This design was run with modified .lib files in place of the original ASAP7 PDK's. Gate delays, capacitances and power were changed (see the excerpt below), so these are not the results of the original ASAP7. The PDK's .lef, .gds and wire RC files are unchanged.

===== config.mk =====
export PLATFORM = asap7
export DESIGN_NAME = pipeline_ctrl
export DESIGN_NICKNAME = d
export VERILOG_FILES = /design/src/rtl/lc3b_types.sv /design/src/rtl/load_use_detect.sv /design/src/rtl/register.sv /design/src/rtl/pipeline_ctrl.sv
export SDC_FILE = /design/constraint.sdc
export NUM_CORES = 1
export LEC_CHECK = 0
export BC_NLDM_LIB_FILES = /design/modified/asap7sc7p5t_AO_RVT_FF_nldm_211120.lib /design/modified/asap7sc7p5t_INVBUF_RVT_FF_nldm_220122.lib /design/modified/asap7sc7p5t_OA_RVT_FF_nldm_211120.lib /design/modified/asap7sc7p5t_SIMPLE_RVT_FF_nldm_211120.lib /design/modified/asap7sc7p5t_SEQ_RVT_FF_nldm_220123.lib
export BUFFER_PORTS_ARGS = -buffer_cell BUFx4_ASAP7_75t_R
export CAP_MARGIN = 20
export CORE_UTILIZATION = 24
export CORNER = BC
export CTS_CLUSTER_SIZE = 20
export DETAILED_ROUTE_END_ITERATION = 16
export HOLD_SLACK_MARGIN = 15.0
export PLACE_DENSITY = 0.51
export SLEW_MARGIN = 20
export SYNTH_ARGS = -nofsm -noshare
export SYNTH_HDL_FRONTEND = slang
export SYNTH_SLANG_ARGS = --single-unit

===== constraint.sdc =====
# times in ps, capacitances in fF
create_clock -name clk -period 346 [get_ports clk]
set_clock_uncertainty 5 [all_clocks]
set_input_delay 17.3 -clock clk [delete_from_list [all_inputs] [get_ports clk]]
set_output_delay 17.3 -clock clk [all_outputs]
set_load 1 [all_outputs]

===== src/rtl/lc3b_types.sv =====
// Shared LC-3b widths plus the pipeline controller's state encoding.
package lc3b_types;

    typedef logic [2:0]  lc3b_reg;
    typedef logic [15:0] lc3b_word;

    // RUN: normal sequencing. DRAIN: a redirect is waiting for a stale fetch to finish.
    typedef enum logic {
        PC_RUN   = 1'b0,
        PC_DRAIN = 1'b1
    } pipe_ctrl_state_t;

    // Counter increment that sticks at all-ones instead of wrapping.
    function automatic lc3b_word sat_inc(input lc3b_word value);
        return (value == 16'hFFFF) ? value : value + 16'd1;
    endfunction

endpackage


===== src/rtl/load_use_detect.sv =====
// Detects an ID-stage instruction reading the register a load in EX is still fetching.
module load_use_detect (
    input  logic       valid_id,
    input  logic       valid_ex,
    input  logic       ex_is_load,
    input  logic [2:0] ex_dest,
    input  logic [2:0] id_src1,
    input  logic [2:0] id_src2,
    input  logic       id_uses_src1,
    input  logic       id_uses_src2,
    output logic       load_use
);

    logic src1_hit;
    logic src2_hit;

    assign src1_hit = id_uses_src1 & (id_src1 == ex_dest);
    assign src2_hit = id_uses_src2 & (id_src2 == ex_dest);
    assign load_use = valid_id & valid_ex & ex_is_load & (src1_hit | src2_hit);

endmodule


===== src/rtl/register.sv =====
// Generic loadable register with synchronous clear.
module register #(
    parameter int width = 16
) (
    input  logic             clk,
    input  logic             reset,
    input  logic             load,
    input  logic [width-1:0] din,
    output logic [width-1:0] dout
);

    logic [width-1:0] data_q;

    // Clear on reset, otherwise capture din when load is asserted.
    always_ff @(posedge clk) begin
        if (reset) begin
            data_q <= '0;
        end else if (load) begin
            data_q <= din;
        end
    end

    assign dout = data_q;

endmodule


===== src/rtl/pipeline_ctrl.sv =====
// Sequencing controller for the five-stage LC-3b pipeline: buffer/PC load
// enables, stage valid bits, hazard and redirect handling, perf counters.
module pipeline_ctrl
    import lc3b_types::*;
(
    input  logic        clk,
    input  logic        reset,
    input  logic        imem_resp,
    input  logic        dmem_req,
    input  logic        dmem_resp,
    input  logic [2:0]  id_src1,
    input  logic [2:0]  id_src2,
    input  logic        id_uses_src1,
    input  logic        id_uses_src2,
    input  logic [2:0]  ex_dest,
    input  logic        ex_is_load,
    input  logic        br_taken,
    input  logic [15:0] br_target,
    output logic        imem_read,
    output logic        load_pc,
    output logic        load_if_id,
    output logic        load_id_ex,
    output logic        load_ex_mem,
    output logic        load_mem_wb,
    output logic        pc_sel,
    output logic [15:0] redirect_pc,
    output logic        valid_id,
    output logic        valid_ex,
    output logic        valid_mem,
    output logic        valid_wb,
    output logic [15:0] stall_cycles,
    output logic [15:0] flush_count
);

    pipe_ctrl_state_t state_q, state_d;
    logic     valid_id_q, valid_id_d;
    logic     valid_ex_q, valid_ex_d;
    logic     valid_mem_q, valid_mem_d;
    logic     valid_wb_q, valid_wb_d;
    lc3b_word stall_cycles_q, stall_cycles_d;
    lc3b_word flush_count_q, flush_count_d;
    lc3b_word target_q;
    logic     capture_target;

    logic mem_stall;
    logic flush;
    logic load_use;

    assign mem_stall = valid_mem_q & dmem_req & ~dmem_resp;
    assign flush     = valid_mem_q & br_taken & ~mem_stall;

    load_use_detect u_load_use (
        .valid_id     (valid_id_q),
        .valid_ex     (valid_ex_q),
        .ex_is_load   (ex_is_load),
        .ex_dest      (ex_dest),
        .id_src1      (id_src1),
        .id_src2      (id_src2),
        .id_uses_src1 (id_uses_src1),
        .id_uses_src2 (id_uses_src2),
        .load_use     (load_use)
    );

    // Redirect target held across DRAIN while the stale fetch completes.
    register #(.width(16)) u_target (
        .clk   (clk),
        .reset (reset),
        .load  (capture_target),
        .din   (br_target),
        .dout  (target_q)
    );

    // In DRAIN the PC must take the captured target; otherwise the live one.
    assign redirect_pc = (state_q == PC_DRAIN) ? target_q : br_target;
    assign imem_read   = ~reset;

    // Next-state, valid-bit and load-enable decode in priority order.
    always_comb begin
        state_d        = state_q;
        valid_id_d     = valid_id_q;
        valid_ex_d     = valid_ex_q;
        valid_mem_d    = valid_mem_q;
        valid_wb_d     = valid_wb_q;
        stall_cycles_d = stall_cycles_q;
        flush_count_d  = flush_count_q;
        load_pc        = 1'b0;
        load_if_id     = 1'b0;
        load_id_ex     = 1'b0;
        load_ex_mem    = 1'b0;
        load_mem_wb    = 1'b0;
        pc_sel         = 1'b0;
        capture_target = 1'b0;

        if (!reset) begin
            if (mem_stall | load_use | (~imem_resp & ~flush)) begin
                stall_cycles_d = sat_inc(stall_cycles_q);
            end
            if (flush) begin
                flush_count_d = flush_count_q + 16'd1;
            end

            if (mem_stall) begin
                // Freeze everything upstream of MEM; WB receives a bubble.
                load_mem_wb = 1'b1;
                valid_wb_d  = 1'b0;
            end else if (flush) begin
                // The branch retires into WB; everything younger is squashed.
                load_if_id  = 1'b1;
                load_id_ex  = 1'b1;
                load_ex_mem = 1'b1;
                load_mem_wb = 1'b1;
                valid_id_d  = 1'b0;
                valid_ex_d  = 1'b0;
                valid_mem_d = 1'b0;
                valid_wb_d  = 1'b1;
                if (imem_resp) begin
                    load_pc = 1'b1;
                    pc_sel  = 1'b1;
                    state_d = PC_RUN;
                end else begin
                    capture_target = 1'b1;
                    state_d        = PC_DRAIN;
                end
            end else begin
                // EX and beyond always advance here.
                load_id_ex  = 1'b1;
                load_ex_mem = 1'b1;
                load_mem_wb = 1'b1;
                valid_mem_d = valid_ex_q;
                valid_wb_d  = valid_mem_q;
                if (load_use) begin
                    // Hold IF/ID and PC; inject one bubble into EX.
                    valid_ex_d = 1'b0;
                end else begin
                    valid_ex_d = valid_id_q;
                    load_if_id = 1'b1;
                    if (state_q == PC_DRAIN) begin
                        // Whatever the stale fetch returns is discarded.
                        valid_id_d = 1'b0;
                        if (imem_resp) begin
                            load_pc = 1'b1;
                            pc_sel  = 1'b1;
                            state_d = PC_RUN;
                        end
                    end else begin
                        load_pc    = imem_resp;
                        valid_id_d = imem_resp;
                    end
                end
            end
        end
    end

    // State, valid bits and counters; reset clears all of them.
    always_ff @(posedge clk) begin
        if (reset) begin
            state_q        <= PC_RUN;
            valid_id_q     <= 1'b0;
            valid_ex_q     <= 1'b0;
            valid_mem_q    <= 1'b0;
            valid_wb_q     <= 1'b0;
            stall_cycles_q <= '0;
            flush_count_q  <= '0;
        end else begin
            state_q        <= state_d;
            valid_id_q     <= valid_id_d;
            valid_ex_q     <= valid_ex_d;
            valid_mem_q    <= valid_mem_d;
            valid_wb_q     <= valid_wb_d;
            stall_cycles_q <= stall_cycles_d;
            flush_count_q  <= flush_count_d;
        end
    end

    assign valid_id     = valid_id_q;
    assign valid_ex     = valid_ex_q;
    assign valid_mem    = valid_mem_q;
    assign valid_wb     = valid_wb_q;
    assign stall_cycles = stall_cycles_q;
    assign flush_count  = flush_count_q;

endmodule


===== asap7_excerpts/config.mk =====
# Some lines of asap7/config.mk
# The design's config.mk overrides what is set with ?=.
export DONT_USE_CELLS          = *x1p*_ASAP7* *xp*_ASAP7*
export DONT_USE_CELLS          += SDF* ICG*
export PLACE_DENSITY ?= 0.60
export MIN_ROUTING_LAYER       ?= M2
export MIN_CLK_ROUTING_LAYER   ?= M4
export MAX_ROUTING_LAYER       ?= M7

===== asap7_excerpts/tech.lef =====
# Some lines of asap7/lef/asap7_tech_1x_201209.lef
LAYER M2
  TYPE ROUTING ;
  DIRECTION HORIZONTAL ;
  WIDTH 0.018 ;
  PITCH 0.045 0.036 ;
END M2
LAYER M3
  TYPE ROUTING ;
  DIRECTION VERTICAL ;
  PITCH 0.036 ;
  WIDTH 0.018 ;
END M3
LAYER M4
  TYPE ROUTING ;
  DIRECTION HORIZONTAL ;
  PITCH 0.048 ;
  WIDTH 0.024 ;
END M4
LAYER M5
  TYPE ROUTING ;
  DIRECTION VERTICAL ;
  PITCH 0.048 ;
  WIDTH 0.024 ;
END M5
LAYER M6
  TYPE ROUTING ;
  DIRECTION HORIZONTAL ;
  PITCH 0.064 ;
  WIDTH 0.032 ;
END M6
LAYER M7
  TYPE ROUTING ;
  DIRECTION VERTICAL ;
  PITCH 0.064 ;
  WIDTH 0.032 ;
  TYPE ROUTING ;
  DIRECTION VERTICAL ;
END M7
# Some lines of asap7/lef/asap7sc7p5t_28_R_1x_220121a.lef
SITE asap7sc7p5t
  CLASS CORE ;
  SIZE 0.054 BY 0.270 ;
END asap7sc7p5t

===== asap7_excerpts/setRC.tcl =====
# Some lines of asap7/setRC.tcl
# kohm/um and fF/um, for estimates until the routed wires are extracted.
set_layer_rc -layer M2 -resistance 4.62311E-02 -capacitance 1.84542E-01
set_layer_rc -layer M3 -resistance 3.63251E-02 -capacitance 1.53955E-01
set_layer_rc -layer M4 -resistance 2.03083E-02 -capacitance 1.89434E-01
set_layer_rc -layer M5 -resistance 1.93005E-02 -capacitance 1.71593E-01
set_layer_rc -layer M6 -resistance 1.18619E-02 -capacitance 1.76146E-01
set_layer_rc -layer M7 -resistance 1.25311E-02 -capacitance 1.47030E-01
set_wire_rc -signal -resistance 3.23151E-02 -capacitance 1.73323E-01
set_wire_rc -clock -resistance 5.13971E-02 -capacitance 1.44549E-01

===== asap7_excerpts/modified/cells.lib =====
/* modified .lib: these are not the original PDK's values */
/* An excerpt, not the whole library; the values are the modified ones that the flow read. Cells:
   for some kinds of gate, the type with the most instances after synthesis of run 1. Some cells of
   the worst setup path after layout of run 1 are included. Delay tables are given for some arcs of
   that path, cut to the rows and columns near its slews and loads. Of an arc's conditions, only
   those that set its delay on the path are kept. Further tables are examples, with their first few
   index points only. Units and nominal conditions, the same in each file, are given once.
   Everything else is left out. */
/* /design/modified/asap7sc7p5t_AO_RVT_FF_nldm_211120.lib (modified) */
library (asap7sc7p5t_AO_RVT_FF_nldm_211120) {
  delay_model : table_lookup;
  capacitive_load_unit (1,ff);
  leakage_power_unit : "1pW";
  time_unit : "1ps";
  voltage_unit : "1V";
  input_threshold_pct_fall : 50;
  input_threshold_pct_rise : 50;
  nom_voltage : 0.77;
  output_threshold_pct_fall : 50;
  output_threshold_pct_rise : 50;
  slew_lower_threshold_pct_fall : 10;
  slew_lower_threshold_pct_rise : 10;
  slew_upper_threshold_pct_fall : 90;
  slew_upper_threshold_pct_rise : 90;
  lu_table_template (delay_template_7x7_x1) {
    variable_1 : input_net_transition;
    variable_2 : total_output_net_capacitance;
  }
  cell (AO21x1_ASAP7_75t_R) {
    area : 0.08748;
    leakage_power () {
      value : 145.987;
    }
    pin (Y) {
      direction : output;
      function : "(A1 * A2) + (B)";
    }
    pin (A1) {
      direction : input;
      capacitance : 0.868011;
      rise_capacitance : 0.868011;
      fall_capacitance : 0.856236;
    }
    pin (A2) {
      direction : input;
      capacitance : 0.887842;
      rise_capacitance : 0.887842;
      fall_capacitance : 0.887601;
    }
    pin (B) {
      direction : input;
      capacitance : 0.888248;
      rise_capacitance : 0.877545;
      fall_capacitance : 0.888248;
    }
  }
  cell (AOI21x1_ASAP7_75t_R) {
    area : 0.11664;
    pin (Y) {
      direction : output;
      function : "(!A1 * !B) + (!A2 * !B)";
      timing () {
        related_pin : "A2";
        timing_sense : negative_unate;
        timing_type : combinational;
        cell_fall (delay_template_7x7_x1) {
          index_1 ("20, 40");
          index_2 ("0.72, 1.44, 2.88, 5.76");
          values ( \
            "11.6424, 14.1661, 18.7641, 27.1668", \
            "14.1389, 17.3165, 22.6626, 32.1794" \
          );
        }
      }
    }
    pin (A1) {
      direction : input;
      capacitance : 1.73571;
      rise_capacitance : 1.71259;
      fall_capacitance : 1.73571;
    }
    pin (A2) {
      direction : input;
      capacitance : 1.52568;
      rise_capacitance : 1.52438;
      fall_capacitance : 1.52568;
    }
    pin (B) {
      direction : input;
      capacitance : 1.73827;
      rise_capacitance : 1.73827;
      fall_capacitance : 1.73478;
    }
  }
}
/* /design/modified/asap7sc7p5t_INVBUF_RVT_FF_nldm_220122.lib (modified) */
library (asap7sc7p5t_INVBUF_RVT_FF_nldm_211120) {
  lu_table_template (delay_template_7x7_x1) {
    variable_1 : input_net_transition;
    variable_2 : total_output_net_capacitance;
  }
  cell (BUFx2_ASAP7_75t_R) {
    area : 0.0729;
    leakage_power () {
      value : 111.333;
    }
    pin (Y) {
      direction : output;
      function : "A";
    }
    pin (A) {
      direction : input;
      capacitance : 0.68668;
      rise_capacitance : 0.68668;
      fall_capacitance : 0.68628;
    }
  }
  cell (BUFx4_ASAP7_75t_R) {
    area : 0.10206;
    pin (Y) {
      direction : output;
      function : "A";
      timing () {
        related_pin : "A";
        timing_sense : positive_unate;
        timing_type : combinational;
        cell_fall (delay_template_7x7_x1) {
          index_1 ("5, 10");
          index_2 ("2.88, 5.76");
          values ( \
            "19.3262, 21.9426", \
            "20.862, 23.5263" \
          );
        }
      }
    }
    pin (A) {
      direction : input;
      capacitance : 0.69254;
      rise_capacitance : 0.69254;
      fall_capacitance : 0.691972;
    }
  }
  cell (INVx1_ASAP7_75t_R) {
    area : 0.04374;
    leakage_power () {
      value : 60.0138;
    }
    pin (Y) {
      direction : output;
      function : "!A";
      timing () {
        related_pin : "A";
        timing_sense : negative_unate;
        timing_type : combinational;
        cell_rise (delay_template_7x7_x1) {
          index_1 ("20, 40");
          index_2 ("1.44, 2.88");
          values ( \
            "13.9811, 19.4499", \
            "18.6173, 25.9432" \
          );
        }
      }
    }
    pin (A) {
      direction : input;
      capacitance : 0.690553;
      rise_capacitance : 0.690515;
      fall_capacitance : 0.690553;
    }
  }
}
/* /design/modified/asap7sc7p5t_OA_RVT_FF_nldm_211120.lib (modified) */
library (asap7sc7p5t_OA_RVT_FF_nldm_211120) {
  lu_table_template (delay_template_7x7_x1) {
    variable_1 : input_net_transition;
    variable_2 : total_output_net_capacitance;
  }
  power_lut_template (power_template_7x7_x1) {
    variable_1 : input_transition_time;
    variable_2 : total_output_net_capacitance;
  }
  cell (OA21x2_ASAP7_75t_R) {
    area : 0.10206;
    leakage_power () {
      value : 203.636;
    }
    pin (Y) {
      direction : output;
      function : "(A1 * B) + (A2 * B)";
      internal_power () {
        related_pin : "B";
        when : "(!A1 * A2)";
        rise_power (power_template_7x7_x1) {
          index_1 ("5, 10");
          index_2 ("1.44, 2.88, 5.76");
          values ( \
            "0.247632, 0.259092, 0.271862", \
            "0.240903, 0.251602, 0.265051" \
          );
        }
      }
    }
    pin (A1) {
      direction : input;
      capacitance : 0.667826;
      rise_capacitance : 0.65893;
      fall_capacitance : 0.667826;
    }
    pin (A2) {
      direction : input;
      capacitance : 0.700369;
      rise_capacitance : 0.700369;
      fall_capacitance : 0.700295;
    }
    pin (B) {
      direction : input;
      capacitance : 0.687227;
      rise_capacitance : 0.687227;
      fall_capacitance : 0.679592;
    }
  }
  cell (OAI21x1_ASAP7_75t_R) {
    area : 0.11664;
    pin (Y) {
      direction : output;
      function : "(!A1 * !A2) + (!B)";
      timing () {
        related_pin : "B";
        timing_sense : negative_unate;
        timing_type : combinational;
        when : "(!A1 * A2)";
        cell_fall (delay_template_7x7_x1) {
          index_1 ("10, 20, 40");
          index_2 ("2.88, 5.76, 11.52");
          values ( \
            "12.9126, 19.0721, 31.1589", \
            "15.9951, 22.2466, 34.2846", \
            "20.325, 28.1602, 40.7696" \
          );
        }
      }
    }
    pin (A1) {
      direction : input;
      capacitance : 1.33835;
      rise_capacitance : 1.33835;
      fall_capacitance : 1.32291;
    }
    pin (A2) {
      direction : input;
      capacitance : 1.16523;
      rise_capacitance : 1.16382;
      fall_capacitance : 1.16523;
    }
    pin (B) {
      direction : input;
      capacitance : 1.4892;
      rise_capacitance : 1.48853;
      fall_capacitance : 1.4892;
    }
  }
}
/* /design/modified/asap7sc7p5t_SIMPLE_RVT_FF_nldm_211120.lib (modified) */
library (asap7sc7p5t_SIMPLE_RVT_FF_nldm_250407) {
  lu_table_template (delay_template_7x7) {
    variable_1 : input_net_transition;
    variable_2 : total_output_net_capacitance;
  }
  power_lut_template (power_template_7x7) {
    variable_1 : input_transition_time;
    variable_2 : total_output_net_capacitance;
  }
  cell (AND2x2_ASAP7_75t_R) {
    area : 0.08748;
    pin (Y) {
      direction : output;
      function : "(A * B)";
      timing () {
        related_pin : "B";
        timing_sense : positive_unate;
        timing_type : combinational;
        cell_fall (delay_template_7x7) {
          index_1 ("20, 40");
          index_2 ("1.44, 2.88");
          values ( \
            "23.0866, 25.8272", \
            "29.0029, 31.9168" \
          );
        }
      }
    }
    pin (A) {
      direction : input;
      capacitance : 0.565527;
      rise_capacitance : 0.565527;
      fall_capacitance : 0.554236;
    }
    pin (B) {
      direction : input;
      capacitance : 0.577011;
      rise_capacitance : 0.576139;
      fall_capacitance : 0.577011;
    }
  }
  cell (AND3x1_ASAP7_75t_R) {
    area : 0.08748;
    cell_leakage_power : 91.5649;
    leakage_power () {
      value : 91.5649;
    }
    pin (Y) {
      direction : output;
      function : "(A * B * C)";
    }
    pin (A) {
      direction : input;
      capacitance : 0.653322;
      rise_capacitance : 0.652422;
      fall_capacitance : 0.653322;
    }
    pin (B) {
      direction : input;
      capacitance : 0.612447;
      rise_capacitance : 0.612447;
      fall_capacitance : 0.601276;
    }
    pin (C) {
      direction : input;
      capacitance : 0.645417;
      rise_capacitance : 0.645417;
      fall_capacitance : 0.633478;
    }
  }
  cell (NAND2x1_ASAP7_75t_R) {
    area : 0.08748;
    cell_leakage_power : 110.264;
    leakage_power () {
      value : 110.264;
    }
    pin (Y) {
      direction : output;
      function : "(!A) + (!B)";
      timing () {
        related_pin : "B";
        timing_sense : negative_unate;
        timing_type : combinational;
        cell_rise (delay_template_7x7) {
          index_1 ("10, 20, 40, 80");
          index_2 ("1.44, 2.88, 5.76");
          values ( \
            "9.51973, 13.3346, 20.7643", \
            "12.3264, 16.5742, 24.0177", \
            "16.3104, 21.8869, 30.611", \
            "22.1464, 29.4568, 41.0051" \
          );
        }
      }
    }
    pin (A) {
      direction : input;
      capacitance : 1.40267;
      rise_capacitance : 1.40267;
      fall_capacitance : 1.3589;
    }
    pin (B) {
      direction : input;
      capacitance : 1.40471;
      rise_capacitance : 1.40262;
      fall_capacitance : 1.40471;
    }
  }
  cell (NOR2x1_ASAP7_75t_R) {
    area : 0.08748;
    cell_leakage_power : 97.2505;
    leakage_power () {
      value : 97.2505;
    }
    pin (Y) {
      direction : output;
      function : "(!A * !B)";
      timing () {
        related_pin : "A";
        timing_sense : negative_unate;
        timing_type : combinational;
        cell_rise (delay_template_7x7) {
          index_1 ("5, 10");
          index_2 ("0.72, 1.44, 2.88");
          values ( \
            "5.97205, 7.63477, 10.8868", \
            "7.04476, 8.76055, 12.0289" \
          );
        }
      }
    }
    pin (A) {
      direction : input;
      capacitance : 1.35091;
      rise_capacitance : 1.30541;
      fall_capacitance : 1.35091;
    }
    pin (B) {
      direction : input;
      capacitance : 1.3692;
      rise_capacitance : 1.3692;
      fall_capacitance : 1.36677;
    }
  }
  cell (OR3x1_ASAP7_75t_R) {
    area : 0.08748;
    cell_leakage_power : 139.789;
    leakage_power () {
      value : 139.789;
    }
    pin (Y) {
      direction : output;
      function : "(A) + (B) + (C)";
      timing () {
        related_pin : "A";
        timing_sense : positive_unate;
        timing_type : combinational;
        cell_rise (delay_template_7x7) {
          index_1 ("5, 10");
          index_2 ("0.72, 1.44");
          values ( \
            "9.68596, 11.7041", \
            "11.0504, 13.0711" \
          );
        }
      }
    }
    pin (A) {
      direction : input;
      capacitance : 0.85634;
      rise_capacitance : 0.85634;
      fall_capacitance : 0.854732;
    }
    pin (B) {
      direction : input;
      capacitance : 0.803275;
      rise_capacitance : 0.787913;
      fall_capacitance : 0.803275;
    }
    pin (C) {
      direction : input;
      capacitance : 0.846611;
      rise_capacitance : 0.829444;
      fall_capacitance : 0.846611;
    }
  }
  cell (XNOR2x2_ASAP7_75t_R) {
    area : 0.16038;
    cell_leakage_power : 250.071;
    leakage_power () {
      value : 250.071;
    }
    pin (Y) {
      direction : output;
      function : "(A * B) + (!A * !B)";
      timing () {
        related_pin : "A";
        timing_sense : non_unate;
        timing_type : combinational;
        cell_rise (delay_template_7x7) {
          index_1 ("5, 10, 20");
          index_2 ("1.44, 2.88, 5.76");
          values ( \
            "29.0294, 32.2038, 37.9029", \
            "30.647, 33.8289, 39.5223", \
            "33.4781, 36.6559, 42.364" \
          );
        }
      }
      internal_power () {
        related_pin : "B";
        rise_power (power_template_7x7) {
          index_1 ("5, 10, 20");
          index_2 ("1.44, 2.88, 5.76");
          values ( \
            "1.69126, 1.71795, 1.7406", \
            "1.67511, 1.7002, 1.72424", \
            "1.66531, 1.69091, 1.71517" \
          );
        }
      }
    }
    pin (A) {
      direction : input;
      capacitance : 1.02813;
      rise_capacitance : 1.02204;
      fall_capacitance : 1.02813;
    }
    pin (B) {
      direction : input;
      capacitance : 0.963623;
      rise_capacitance : 0.963623;
      fall_capacitance : 0.872306;
    }
  }
}
/* /design/modified/asap7sc7p5t_SEQ_RVT_FF_nldm_220123.lib (modified) */
library (asap7sc7p5t_SEQ_RVT_FF_nldm_220123) {
  lu_table_template (delay_template_7x7) {
    variable_1 : input_net_transition;
    variable_2 : total_output_net_capacitance;
  }
  power_lut_template (passive_power_template_7x1) {
    variable_1 : input_transition_time;
  }
  cell (DFFHQNx1_ASAP7_75t_R) {
    area : 0.2916;
    leakage_power () {
      value : 239.61;
    }
    pin (QN) {
      direction : output;
      function : "IQN";
      timing () {
        related_pin : "CLK";
        timing_sense : non_unate;
        timing_type : rising_edge;
        cell_fall (delay_template_7x7) {
          index_1 ("20, 40, 80");
          index_2 ("2.88, 5.76, 11.52");
          values ( \
            "50.8434, 60.6801, 77.1006", \
            "55.1945, 65.031, 81.4399", \
            "60.934, 70.7793, 87.1702" \
          );
        }
      }
    }
    pin (CLK) {
      direction : input;
      capacitance : 0.683833;
      rise_capacitance : 0.677858;
      fall_capacitance : 0.683833;
      internal_power () {
        when : "(!D * !QN)";
        fall_power (passive_power_template_7x1) {
          index_1 ("5, 10, 20");
          values ( \
            "1.146, 1.13675, 1.12852" \
          );
        }
      }
    }
    pin (D) {
      direction : input;
      capacitance : 0.813968;
      rise_capacitance : 0.813968;
      fall_capacitance : 0.811225;
    }
    ff (IQN,IQNN) {
      clocked_on : "CLK";
      next_state : "!D";
    }
  }
}

# results with the modified .lib
### Cells and area after synthesis of run 1, for the excerpt's cell types

Cells by type:

| cell type | count | total area (um^2) |
|---|---|---|
| DFFHQNx1 | 53 | 15.455 |
| INVx1 | 40 | 1.750 |
| OA21x2 | 37 | 3.776 |
| OAI21x1 | 34 | 3.966 |
| NAND2x1 | 20 | 1.750 |
| BUFx2 | 17 | 1.239 |
| AND3x1 | 13 | 1.137 |
| OR3x1 | 13 | 1.137 |
| XNOR2x2 | 12 | 1.925 |
| AND2x2 | 10 | 0.875 |
| NOR2x1 | 6 | 0.525 |
| AO21x1 | 5 | 0.437 |
| AOI21x1 | 2 | 0.233 |
| types not in the excerpt (14) | 48 | 5.424 |
| total | 310 | 39.628 |

### Cell delays on the worst setup path of the routed design of run 1

Loads are pin plus wire capacitance. Wire resistance can move a delay away from a plain table lookup.

| launch | value |
|---|---|
| path kind | flip-flop to output port |
| clock arrival at the launching flip-flop | 49.6 ps |

Arcs:

| cell type | arc | transitions | wire delay to the input (ps) | slew at the input (ps) | fanout | load capacitance (fF) | arc delay (ps) | output arrival (ps) |
|---|---|---|---|---|---|---|---|---|
| DFFHQNx1 | CLK->QN | rise->fall | 0.0 | 28.7 | 3 | 3.16 | 53.6 | 103.2 |
| INVx1 | A->Y | fall->rise | 0.1 | 29.4 | 2 | 1.48 | 16.3 | 119.7 |
| AND3x1 | A->Y | rise->rise | 0.1 | 19.7 | 1 | 1.72 | 28.5 | 148.2 |
| OAI21x1 | B->Y | rise->fall | 0.2 | 18.9 | 6 | 6.99 | 23.8 | 172.3 |
| NAND2x1 | B->Y | fall->rise | 1.1 | 39.7 | 3 | 3.65 | 24.1 | 197.4 |
| AOI21x1 | A2->Y | rise->fall | 0.2 | 33.9 | 3 | 2.71 | 20.7 | 218.3 |
| AND2x2 | B->Y | fall->fall | 0.4 | 36.5 | 1 | 0.79 | 26.6 | 245.3 |
| BUFx4 | A->Y | fall->fall | 0.1 | 8.0 | 1 | 1.27 | 18.8 | 264.2 |

| end of the path | value |
|---|---|
| data arrival time | 264.3 ps |
| data required time | 323.7 ps |
| setup slack | 59.4 ps |

# results with the modified .lib
==> impl_metrics.env, run 1 <==
export IMPL_multiInputGateArea_um2=20.8
export IMPL_hp_class="in -> reg"
export IMPL_area_growth_syn_to_layout_pct=40.9
export IMPL_grt_use_total=0.0508
export IMPL_hold_buffers=55
export IMPL_drive_gt1_frac=0.544
export IMPL_n_fill_cell=789
export IMPL_rows=47
export IMPL_seq_area_frac_synth=0.390
export IMPL_vias=3167
export IMPL_p_seq_frac=0.574
export IMPL_run_status="finished, final reports clean"
export IMPL_seq_area_um2=15.5
export IMPL_dpl_hpwl_um=650
export IMPL_placedInstanceArea_um2=50.8
export IMPL_htreeDepth=2
export IMPL_yosys_area_top_type="DFFHQNx1"
export IMPL_io_buffers=92
export IMPL_ctsResizeCount=0
export IMPL_finalSetupViolCount=0
export IMPL_cts_made_buffers=5
export IMPL_post_drt_wl_per_cell_um=1.64
export IMPL_irDropWorstVdd_uv=3480
export IMPL_yosysWarnings=1
export IMPL_drtIter0Drc=74
export IMPL_core_area_um2=162
export IMPL_diodes=0
export IMPL_grt_busiest_layer="M2"
export IMPL_die_w_um=14.8
export IMPL_sw_frac_of_total=0.217
export IMPL_start_kind="flip-flop"
export IMPL_cp_end_kind="output port"
export IMPL_worst_path_max_fanout=6
export IMPL_cts_sinks=53
export IMPL_hold_path_depth=5
export IMPL_dr_wl_m3_um=390
export IMPL_rsz0062_at_grt="no"
export IMPL_post_route_period_util=0.828
export IMPL_overflow=0
export IMPL_syn_area_um2=39.6
export IMPL_holdPathEnd="u_target.dout[6]"
export IMPL_die_h_um=14.8
export IMPL_ant_nets=0
export IMPL_gp_congestion=0.531
export IMPL_die_area_um2=220
export IMPL_p_per_area_nw_per_um2=11500
export IMPL_wl_m2_um=386
export IMPL_arrival_ps=264
export IMPL_switchingPower_w=0.000140
export IMPL_p_leak_nw=57.0
export IMPL_hold_slack_ps=17.8
export IMPL_critical_path_class="reg -> out"
export IMPL_p_int_w=0.000503
export IMPL_drv_slew=0
export IMPL_yosys_area_top_type_share=0.390
export IMPL_grt_pass1_wl_mm=1.49
export IMPL_viasPerCell=5.82
export IMPL_grt_util_m3=0.0902
export IMPL_cts_tree="built"
export IMPL_r2r_slack_ps=73
export IMPL_tightest_slew_ps=104
export IMPL_required_ps=324
export IMPL_rr_startpoint="stall_cycles[0]"
export IMPL_root_buffer="BUFx4"
export IMPL_tns_ps=0
export IMPL_clock_fmax_ghz=3.49
export IMPL_start_util=0.244
export IMPL_grt_m2_usage=0.116
export IMPL_combPwrFrac=0.148
export IMPL_first_pass_iters=3
export IMPL_clock_latency_ps=52
export IMPL_remaining_drc_errors=0
export IMPL_drv_cap=0
export IMPL_finalHoldViolCount=0
export IMPL_grt_pass1_vias=3163
export IMPL_synthDistinctLibCells=27
export IMPL_design_area_um2=55.8
export IMPL_r2r_end="stall_cycles[8]"
export IMPL_clkPwrFrac=0.278
export IMPL_cts_setup_buffers=0
export IMPL_slew_limit_headroom=0.674
export IMPL_ff2ff_path_depth=7
export IMPL_drt_wl_total_um=892
export IMPL_synth_nets=344
export IMPL_min_period_ps=287
export IMPL_grt_max_degree=33
export IMPL_fin_nets=483
export IMPL_ios=93
export IMPL_ys_seq_elements=53
export IMPL_clkSlewWorstSetupHoldPaths_ps=29
export IMPL_wl_m4_um=83
export IMPL_clockBufferDepth=2
export IMPL_globalRoutem4Util=0.0282
export IMPL_synth_area_top_cells="DFFHQNx1 (39%), OAI21x1 (10%), OA21x2 (9.5%)"
export IMPL_syn_inst=310
export IMPL_syn_area_per_cell_um2=0.128
export IMPL_hold_path_startpoint="br_target[6]"
[worst max-delay path, stage by stage, from the launching register on]
cell,delay [ps]
DFFHQNx1,54
INVx1,16
AND3x1,28
OAI21x1,24
NAND2x1,24
AOI21x1,21
AND2x2,27
BUFx4,19
[worst max path at each step]
stage                    startpoint  depth (start not counted)  slack, ps         endpoint
CTS                        valid_ex                          7         57          load_pc
floorplan           stall_cycles[1]                          7         97  stall_cycles[7]
global placement    stall_cycles[1]                          7         74  stall_cycles[7]
finish                     valid_ex                          7         59          load_pc
detailed placement  stall_cycles[1]                          7         70  stall_cycles[7]
global route               valid_ex                          7         46          load_pc
[Yosys cell counts (all sizes together)]
| cell type | count |
|---|---|
| AO21 | 6 |
| OR3 | 13 |
| NAND2 | 20 |
| AO211 | 1 |
| AOI21 | 2 |
| OA21 | 37 |
| NOR3 | 1 |
| INV | 42 |
| AND3 | 13 |
| DFFHQN | 53 |
| OAI21 | 34 |
| AOI221 | 1 |
| AND4 | 5 |
| OR4 | 5 |
| AND2 | 10 |
| OA211 | 12 |
| OR5 | 4 |
| NOR2 | 6 |
| BUF | 19 |
| OR2 | 11 |
| AOI211 | 2 |
| XNOR2 | 13 |
[per-stage QoR]
step,instances,total power (W),util,worst slack (ps)
floorplan,310,0.000422,-,96.7
detailed placement,481,0.000464,0.313,70.0
global placement,481,0.000464,0.313,74.0
global route,544,0.000658,0.344,46.2
finish,544,0.000643,0.344,59.4
CTS,544,0.000648,0.344,56.6
[placed cells by master (no fill, tap or decap), drive strengths merged, types with 12 or more instances in the layout]
master  Yosys  layout
BUF        19     156
DFFHQN     53      53
INV        42      44
OA21       37      37
OAI21      34      34
NAND2      20      20
OR3        13      13
AND3       13      13
XNOR2      13      13
OA211      12      12
[cells by family (layout without fill, tap and decap cells)]
logic type,count (synthesis),in the layout,synth area share
xor+xnor,13,13,0.0530
buf+inv,61,201,0.0843
simple gates,88,88,0.203
flops,53,53,0.390
compound gates,95,95,0.270
[state kept, by name, indices dropped and copies added, names as in the netlist]
signal         count
valid_wb           1
valid_mem          1
state_q            1
valid_ex           1
valid_id           1
stall_cycles      16
flush_count       16
u_target.dout     16
[routing by layer]
metal  part of all wire  vias up
M7                    0        -
M6                    0        0
M5                0.036        0
M4                0.093       41
M3                 0.44      156
M2                 0.43     1655
M1                    -     1315
[cell type report]
type,count,share of cell area
clock inverter,3,0.00992
tap,94,0.0491
multi-input combinational,196,0.373
inverter,42,0.0334
sequential,53,0.277
clock buffer,5,0.00914
timing repair buffer,151,0.248
[power by group through the flow]
stage	registers, W	clock network, W	logic [W]
final	0.000369	0.000179	0.0000951
after global routing	0.000370	0.000189	0.0000987
after CTS	0.000369	0.000182	0.0000959
after detailed placement	0.000384	0	0.0000806
after global placement	0.000384	0	0.0000805
after floorplan	0.000384	0	0.0000385
Power figures use the tool's default switching activity.
==> run 2, diff against run 1 <==
- clock period: 346 -> 300 ps (I/O delays scaled with it)
# results with the modified .lib
==> run 2 against run 1 <==
Effect of this change: cell count rose by 4.4%; sequential power up 15%; global-route usage grew 0.17 points; via count increased by 4.6%; power up 18%; register-to-register slack lost 46 ps; critical path depth rose by 1; setup slack worse by 44 ps; hold slack got worse by 0.54 ps.
==> impl_metrics.env, run 2 (synthesized netlist as in run 1, its figures left out) <==
export IMPL_critical_path_class="reg -> out"
export IMPL_critPathMaxStageDelay_ps=52
export IMPL_p_seq_frac=0.560
export IMPL_dr_wl_m3_um=415
export IMPL_cp_end_kind="output port"
export IMPL_irDropWorstVdd_uv=3730
export IMPL_area_growth_syn_to_layout_pct=46.9
export IMPL_cts_made_buffers=5
export IMPL_hold_slack_ps=17.2
export IMPL_rr_startpoint="valid_mem"
export IMPL_finalHoldViolCount=0
export IMPL_final_common_cell="BUFx4"
export IMPL_clockBufferDepth=2
export IMPL_path_depth=8
export IMPL_remaining_drc_errors=0
export IMPL_arrival_ps=265
export IMPL_grt_pass1_vias=3283
export IMPL_io_buffers=92
export IMPL_start_util=0.244
export IMPL_grt_max_degree=33
export IMPL_crit_family="simple AND/OR/NAND/NOR gates"
export IMPL_cts_sinks=53
export IMPL_die_h_um=14.8
export IMPL_hp_class="in -> reg"
export IMPL_final_cell_mix="BUFx4 (97), BUFx2 (72), DFFHQNx1 (53), INVx1 (40), OA21x2 (37)"
export IMPL_gp_congestion=0.534
export IMPL_post_drt_wl_per_cell_um=1.62
export IMPL_drt_wl_total_um=919
export IMPL_utilization=0.358
export IMPL_cp_num_buf_inv=3
export IMPL_clock_fmax_ghz=3.51
export IMPL_viasPerCell=5.83
export IMPL_crit_chain="INVx1 -> AND3x1 -> OAI21x1 -> BUFx3 -> NAND2x1 -> AOI21x1 -> AND2x2 -> BUFx4"
export IMPL_sw_frac_of_total=0.223
export IMPL_htreeDepth=2
export IMPL_required_ps=280
export IMPL_tightest_slew_ps=102
export IMPL_dpl_hpwl_um=664
export IMPL_p_per_area_nw_per_um2=13100
export IMPL_r2r_end="stall_cycles[12]"
export IMPL_ant_nets=0
export IMPL_drive_gt1_frac=0.568
export IMPL_wl_m2_um=388
export IMPL_slew_limit_headroom=0.681
export IMPL_switchingPower_w=0.000169
export IMPL_grt_use_total=0.0525
export IMPL_rsz0062_at_grt="no"
export IMPL_dp_cells=486
export IMPL_first_pass_iters=2
export IMPL_p_leak_nw=59.2
export IMPL_p_total_w=0.000761
export IMPL_min_period_ps=285
export IMPL_worst_path_max_fanout=5
export IMPL_combPwrFrac=0.157
export IMPL_cp_startpoint="valid_ex"
export IMPL_start_kind="flip-flop"
export IMPL_die_area_um2=220
export IMPL_cp_endpoint="load_pc"
export IMPL_diodes=0
export IMPL_drv_slew=0
export IMPL_clkPwrFrac=0.283
export IMPL_overflow=0
export IMPL_fin_nets=507
export IMPL_drtIter0Drc=31
export IMPL_r2r_slack_ps=26
export IMPL_run_status="finished, final reports clean"
export IMPL_cpMaxStageDelayCell="DFFHQNx1"
export IMPL_drv_cap=0
export IMPL_post_route_period_util=0.949
export IMPL_grt_pass1_wl_mm=1.53
export IMPL_clkSlewWorstSetupHoldPaths_ps=30
export IMPL_clock_latency_ps=51
export IMPL_cts_tree="built"
export IMPL_root_buffer="BUFx4"
export IMPL_final_cells=568
export IMPL_ff2ff_path_depth=7
export IMPL_p_int_w=0.000591
export IMPL_ios=93
export IMPL_tns_ps=0
export IMPL_vias=3313
export IMPL_rows=47
export IMPL_core_area_um2=162
export IMPL_finalSetupViolCount=0
export IMPL_wl_m4_um=79
export IMPL_die_w_um=14.8
## run 2: cell count changes in the layout (fill, tap and decap cells not counted), sizes merged
cell     delta
CKINVDC     +2
INV         -2
BUF        +24
## run 2: area by class of cell
type	instances	area (um2)
fill	770	104
multi-input combinational	196	20.8
timing repair buffer	175	15.7
sequential	53	15.5
tap	94	2.74
inverter	42	1.87
clock inverter	3	1.08
clock buffer	5	0.510
## run 2: metrics by stage
step	setup WS (ps)	cell area (um2)
after floorplan	50.7	39.6
after global placement	43.0	51.2
after detailed placement	37.1	51.2
after CTS	8.06	58.0
after global routing	1.25	58.2
final	15.2	58.2
## run 2: worst min-delay path by stage
stage,to,start,cells after the start
3_3_place_gp,u_target.dout[3],br_target[3],2
3_5_place_dp,u_target.dout[3],br_target[3],2
5_1_grt,state_q,imem_resp,5
6_report,state_q,imem_resp,5
2_1_floorplan,u_target.dout[13],br_target[13],1
4_1_cts,state_q,imem_resp,5
## run 2: metal layers
layer	part of all wire	vias up	global-route usage
M5	0.037	0	0.0165
M4	0.086	47	0.0275
M6	0	0	0
M3	0.45	162	0.0985
M2	0.42	1739	0.115
M1	-	1365	-
M7	0	-	0
## run 2: power groups by stage
stage / logic [W] / registers, W / clock network (W)
floorplan: 0.0000444 / 0.000442 / 0
global placement: 0.0000942 / 0.000443 / 0
detailed placement: 0.0000940 / 0.000443 / 0
CTS: 0.000119 / 0.000426 / 0.000220
global route: 0.000123 / 0.000427 / 0.000229
finish: 0.000119 / 0.000426 / 0.000216
## run 2: repair_timing
item,4_1_cts,5_1_grt
hold buffers,72,0
gates resized for setup,0,0
endpoints found under the hold margin,26,0
setup buffers,0,2
setup endpoints to repair,0,1
## run 2: worst min-delay path, delay by kind of cell
kind | cells | cell delay (ps)
buf+inv | 3 | 37
compound gates | 1 | 18
simple gates | 1 | 16
==> run 3, diff against run 2 <==
- CORE_UTILIZATION: 24 -> 45
- PLACE_DENSITY: 0.51 -> 0.78
# results with the modified .lib
==> run 3 against run 2 <==
Effect of this change: global-route usage up 2.6 points; die area down 41%; critical path type unchanged; combinational power shrank 3%; flip-flop and latch count is the same.
==> impl_metrics.env, run 3 (synthesized netlist as in run 1, its figures left out) <==
export IMPL_finalHoldViolCount=0
export IMPL_hp_class="in -> reg"
export IMPL_arrival_ps=261
export IMPL_worst_path_max_fanout=6
export IMPL_die_h_um=11.4
export IMPL_seq_area_um2=15.5
export IMPL_r2r_slack_ps=30
export IMPL_worst_slack_ps=19.4
export IMPL_utilization=0.649
export IMPL_die_area_um2=130
export IMPL_fin_nets=498
export IMPL_dr_wl_m3_um=384
export IMPL_overflow=0
export IMPL_rsz0062_at_grt="no"
export IMPL_clock_fmax_ghz=3.56
export IMPL_run_status="finished, final reports clean"
export IMPL_tightest_slew_ps=115
export IMPL_gp_congestion=0.558
export IMPL_cp_startpoint="valid_ex"
export IMPL_clock_latency_ps=48
export IMPL_p_leak_nw=57.5
export IMPL_multiInputGateArea_um2=20.8
export IMPL_start_util=0.462
export IMPL_final_common_cell="BUFx4"
export IMPL_place_ws_ps=37.1
export IMPL_p_total_w=0.000696
export IMPL_r2r_end="stall_cycles[1]"
export IMPL_cpMaxStageDelayCell="DFFHQNx1"
export IMPL_drtIter0Drc=49
export IMPL_hold_buffers=59
export IMPL_dpl_hpwl_um=581
export IMPL_p_per_area_nw_per_um2=12500
export IMPL_die_w_um=11.4
export IMPL_drive_gt1_frac=0.559
export IMPL_viasPerCell=6.05
export IMPL_clkSlewWorstSetupHoldPaths_ps=44
export IMPL_ctsResizeCount=0
export IMPL_irDropWorstVdd_uv=4070
export IMPL_critPathMaxStageDelay_ps=57
export IMPL_htreeDepth=2
export IMPL_vias=3225
export IMPL_clockBufferDepth=2
export IMPL_cts_sinks=53
export IMPL_required_ps=280
export IMPL_root_buffer="BUFx2"
export IMPL_rr_startpoint="valid_mem"
export IMPL_drv_cap=0
export IMPL_ant_nets=0
export IMPL_cts_made_buffers=5
export IMPL_tns_ps=0
export IMPL_ios=93
export IMPL_cts_setup_buffers=0
export IMPL_n_fill_cell=468
export IMPL_drv_slew=0
export IMPL_diodes=0
export IMPL_rows=34
export IMPL_area_growth_syn_to_layout_pct=40.5
export IMPL_start_kind="flip-flop"
export IMPL_core_area_um2=85.8
export IMPL_remaining_drc_errors=0
export IMPL_slew_limit_headroom=0.640
export IMPL_final_cell_mix="BUFx4 (92), BUFx2 (73), DFFHQNx1 (53), INVx1 (40), OA21x2 (37)"
export IMPL_crit_chain="INVx1 -> AND3x1 -> OAI21x1 -> NAND2x1 -> AOI21x1 -> AND2x2 -> BUFx4"
export IMPL_finalSetupViolCount=0
export IMPL_first_pass_iters=2
export IMPL_cts_tree="built"
export IMPL_cp_endpoint="load_pc"
export IMPL_cp_end_kind="output port"
export IMPL_post_drt_wl_per_cell_um=1.50
export IMPL_grt_pass1_wl_mm=1.33
export IMPL_grt_pass1_vias=3246
export IMPL_grt_max_degree=33
export IMPL_io_buffers=92
export IMPL_critical_path_class="reg -> out"
export IMPL_wl_m2_um=292
export IMPL_min_period_ps=281
export IMPL_wl_m4_um=73
export IMPL_ff2ff_path_depth=7
export IMPL_grt_use_total=0.0787
export IMPL_post_route_period_util=0.935
export IMPL_drt_wl_total_um=801
==> run 3: cell count changes in the layout (fill, tap and decap cells not counted), sizes merged <==
cell,previous run,this run
BUF,180,172
CKINVDC,3,0
INV,42,44
==> run 3: worst min path at each step <==
stage | slack, ps | to | startpoint | cells after the start
detailed placement | 34 | u_target.dout[6] | br_target[6] | 2
finish | 18 | u_target.dout[13] | br_target[13] | 5
global placement | 34 | u_target.dout[6] | br_target[6] | 2
CTS | 15 | u_target.dout[14] | br_target[14] | 5
global route | 15 | u_target.dout[2] | br_target[2] | 5
floorplan | 16 | u_target.dout[13] | br_target[13] | 1
==> run 3: worst max-delay path: cells and delay by family (launching register included) <==
family	cells	cell delay [ps]
buffers and inverters	2	36
flip-flops	1	57
AO/OA/AOI/OAI	2	42
AND/OR/NAND/NOR	3	77
==> run 3: metrics by stage <==
stage,instances,instance area (um2),hold WS (ps)
after global routing,533,55.7,15.1
after detailed placement,458,50.2,33.9
after CTS,525,55.1,15.1
final,533,55.7,17.7
after floorplan,310,39.6,15.7
after global placement,458,50.2,33.7
==> run 3: final cells by class <==
class / instances / share of cell area
Multi-Input combinational cell: 196 / 0.374
Sequential cell: 53 / 0.278
Timing Repair Buffer: 166 / 0.268
Tap cell: 68 / 0.0356
Inverter: 42 / 0.0335
Clock buffer: 6 / 0.00786
Clock inverter: 2 / 0.00262
==> run 3: routing by layer <==
layer  track usage  part of all wire
M2           0.155              0.36
M7               0                 0
M4          0.0390             0.091
M6               0                 0
M5          0.0295             0.062
M3           0.161              0.48
==> run 3: report_power, final <==
group	switching (W)	internal, W	leakage (nW)	total [W]
clock	0.000105	0.0000479	0.514	0.000153
sequential	0.00000376	0.000424	13.9	0.000428
combinational	0.0000334	0.0000816	43.1	0.000115
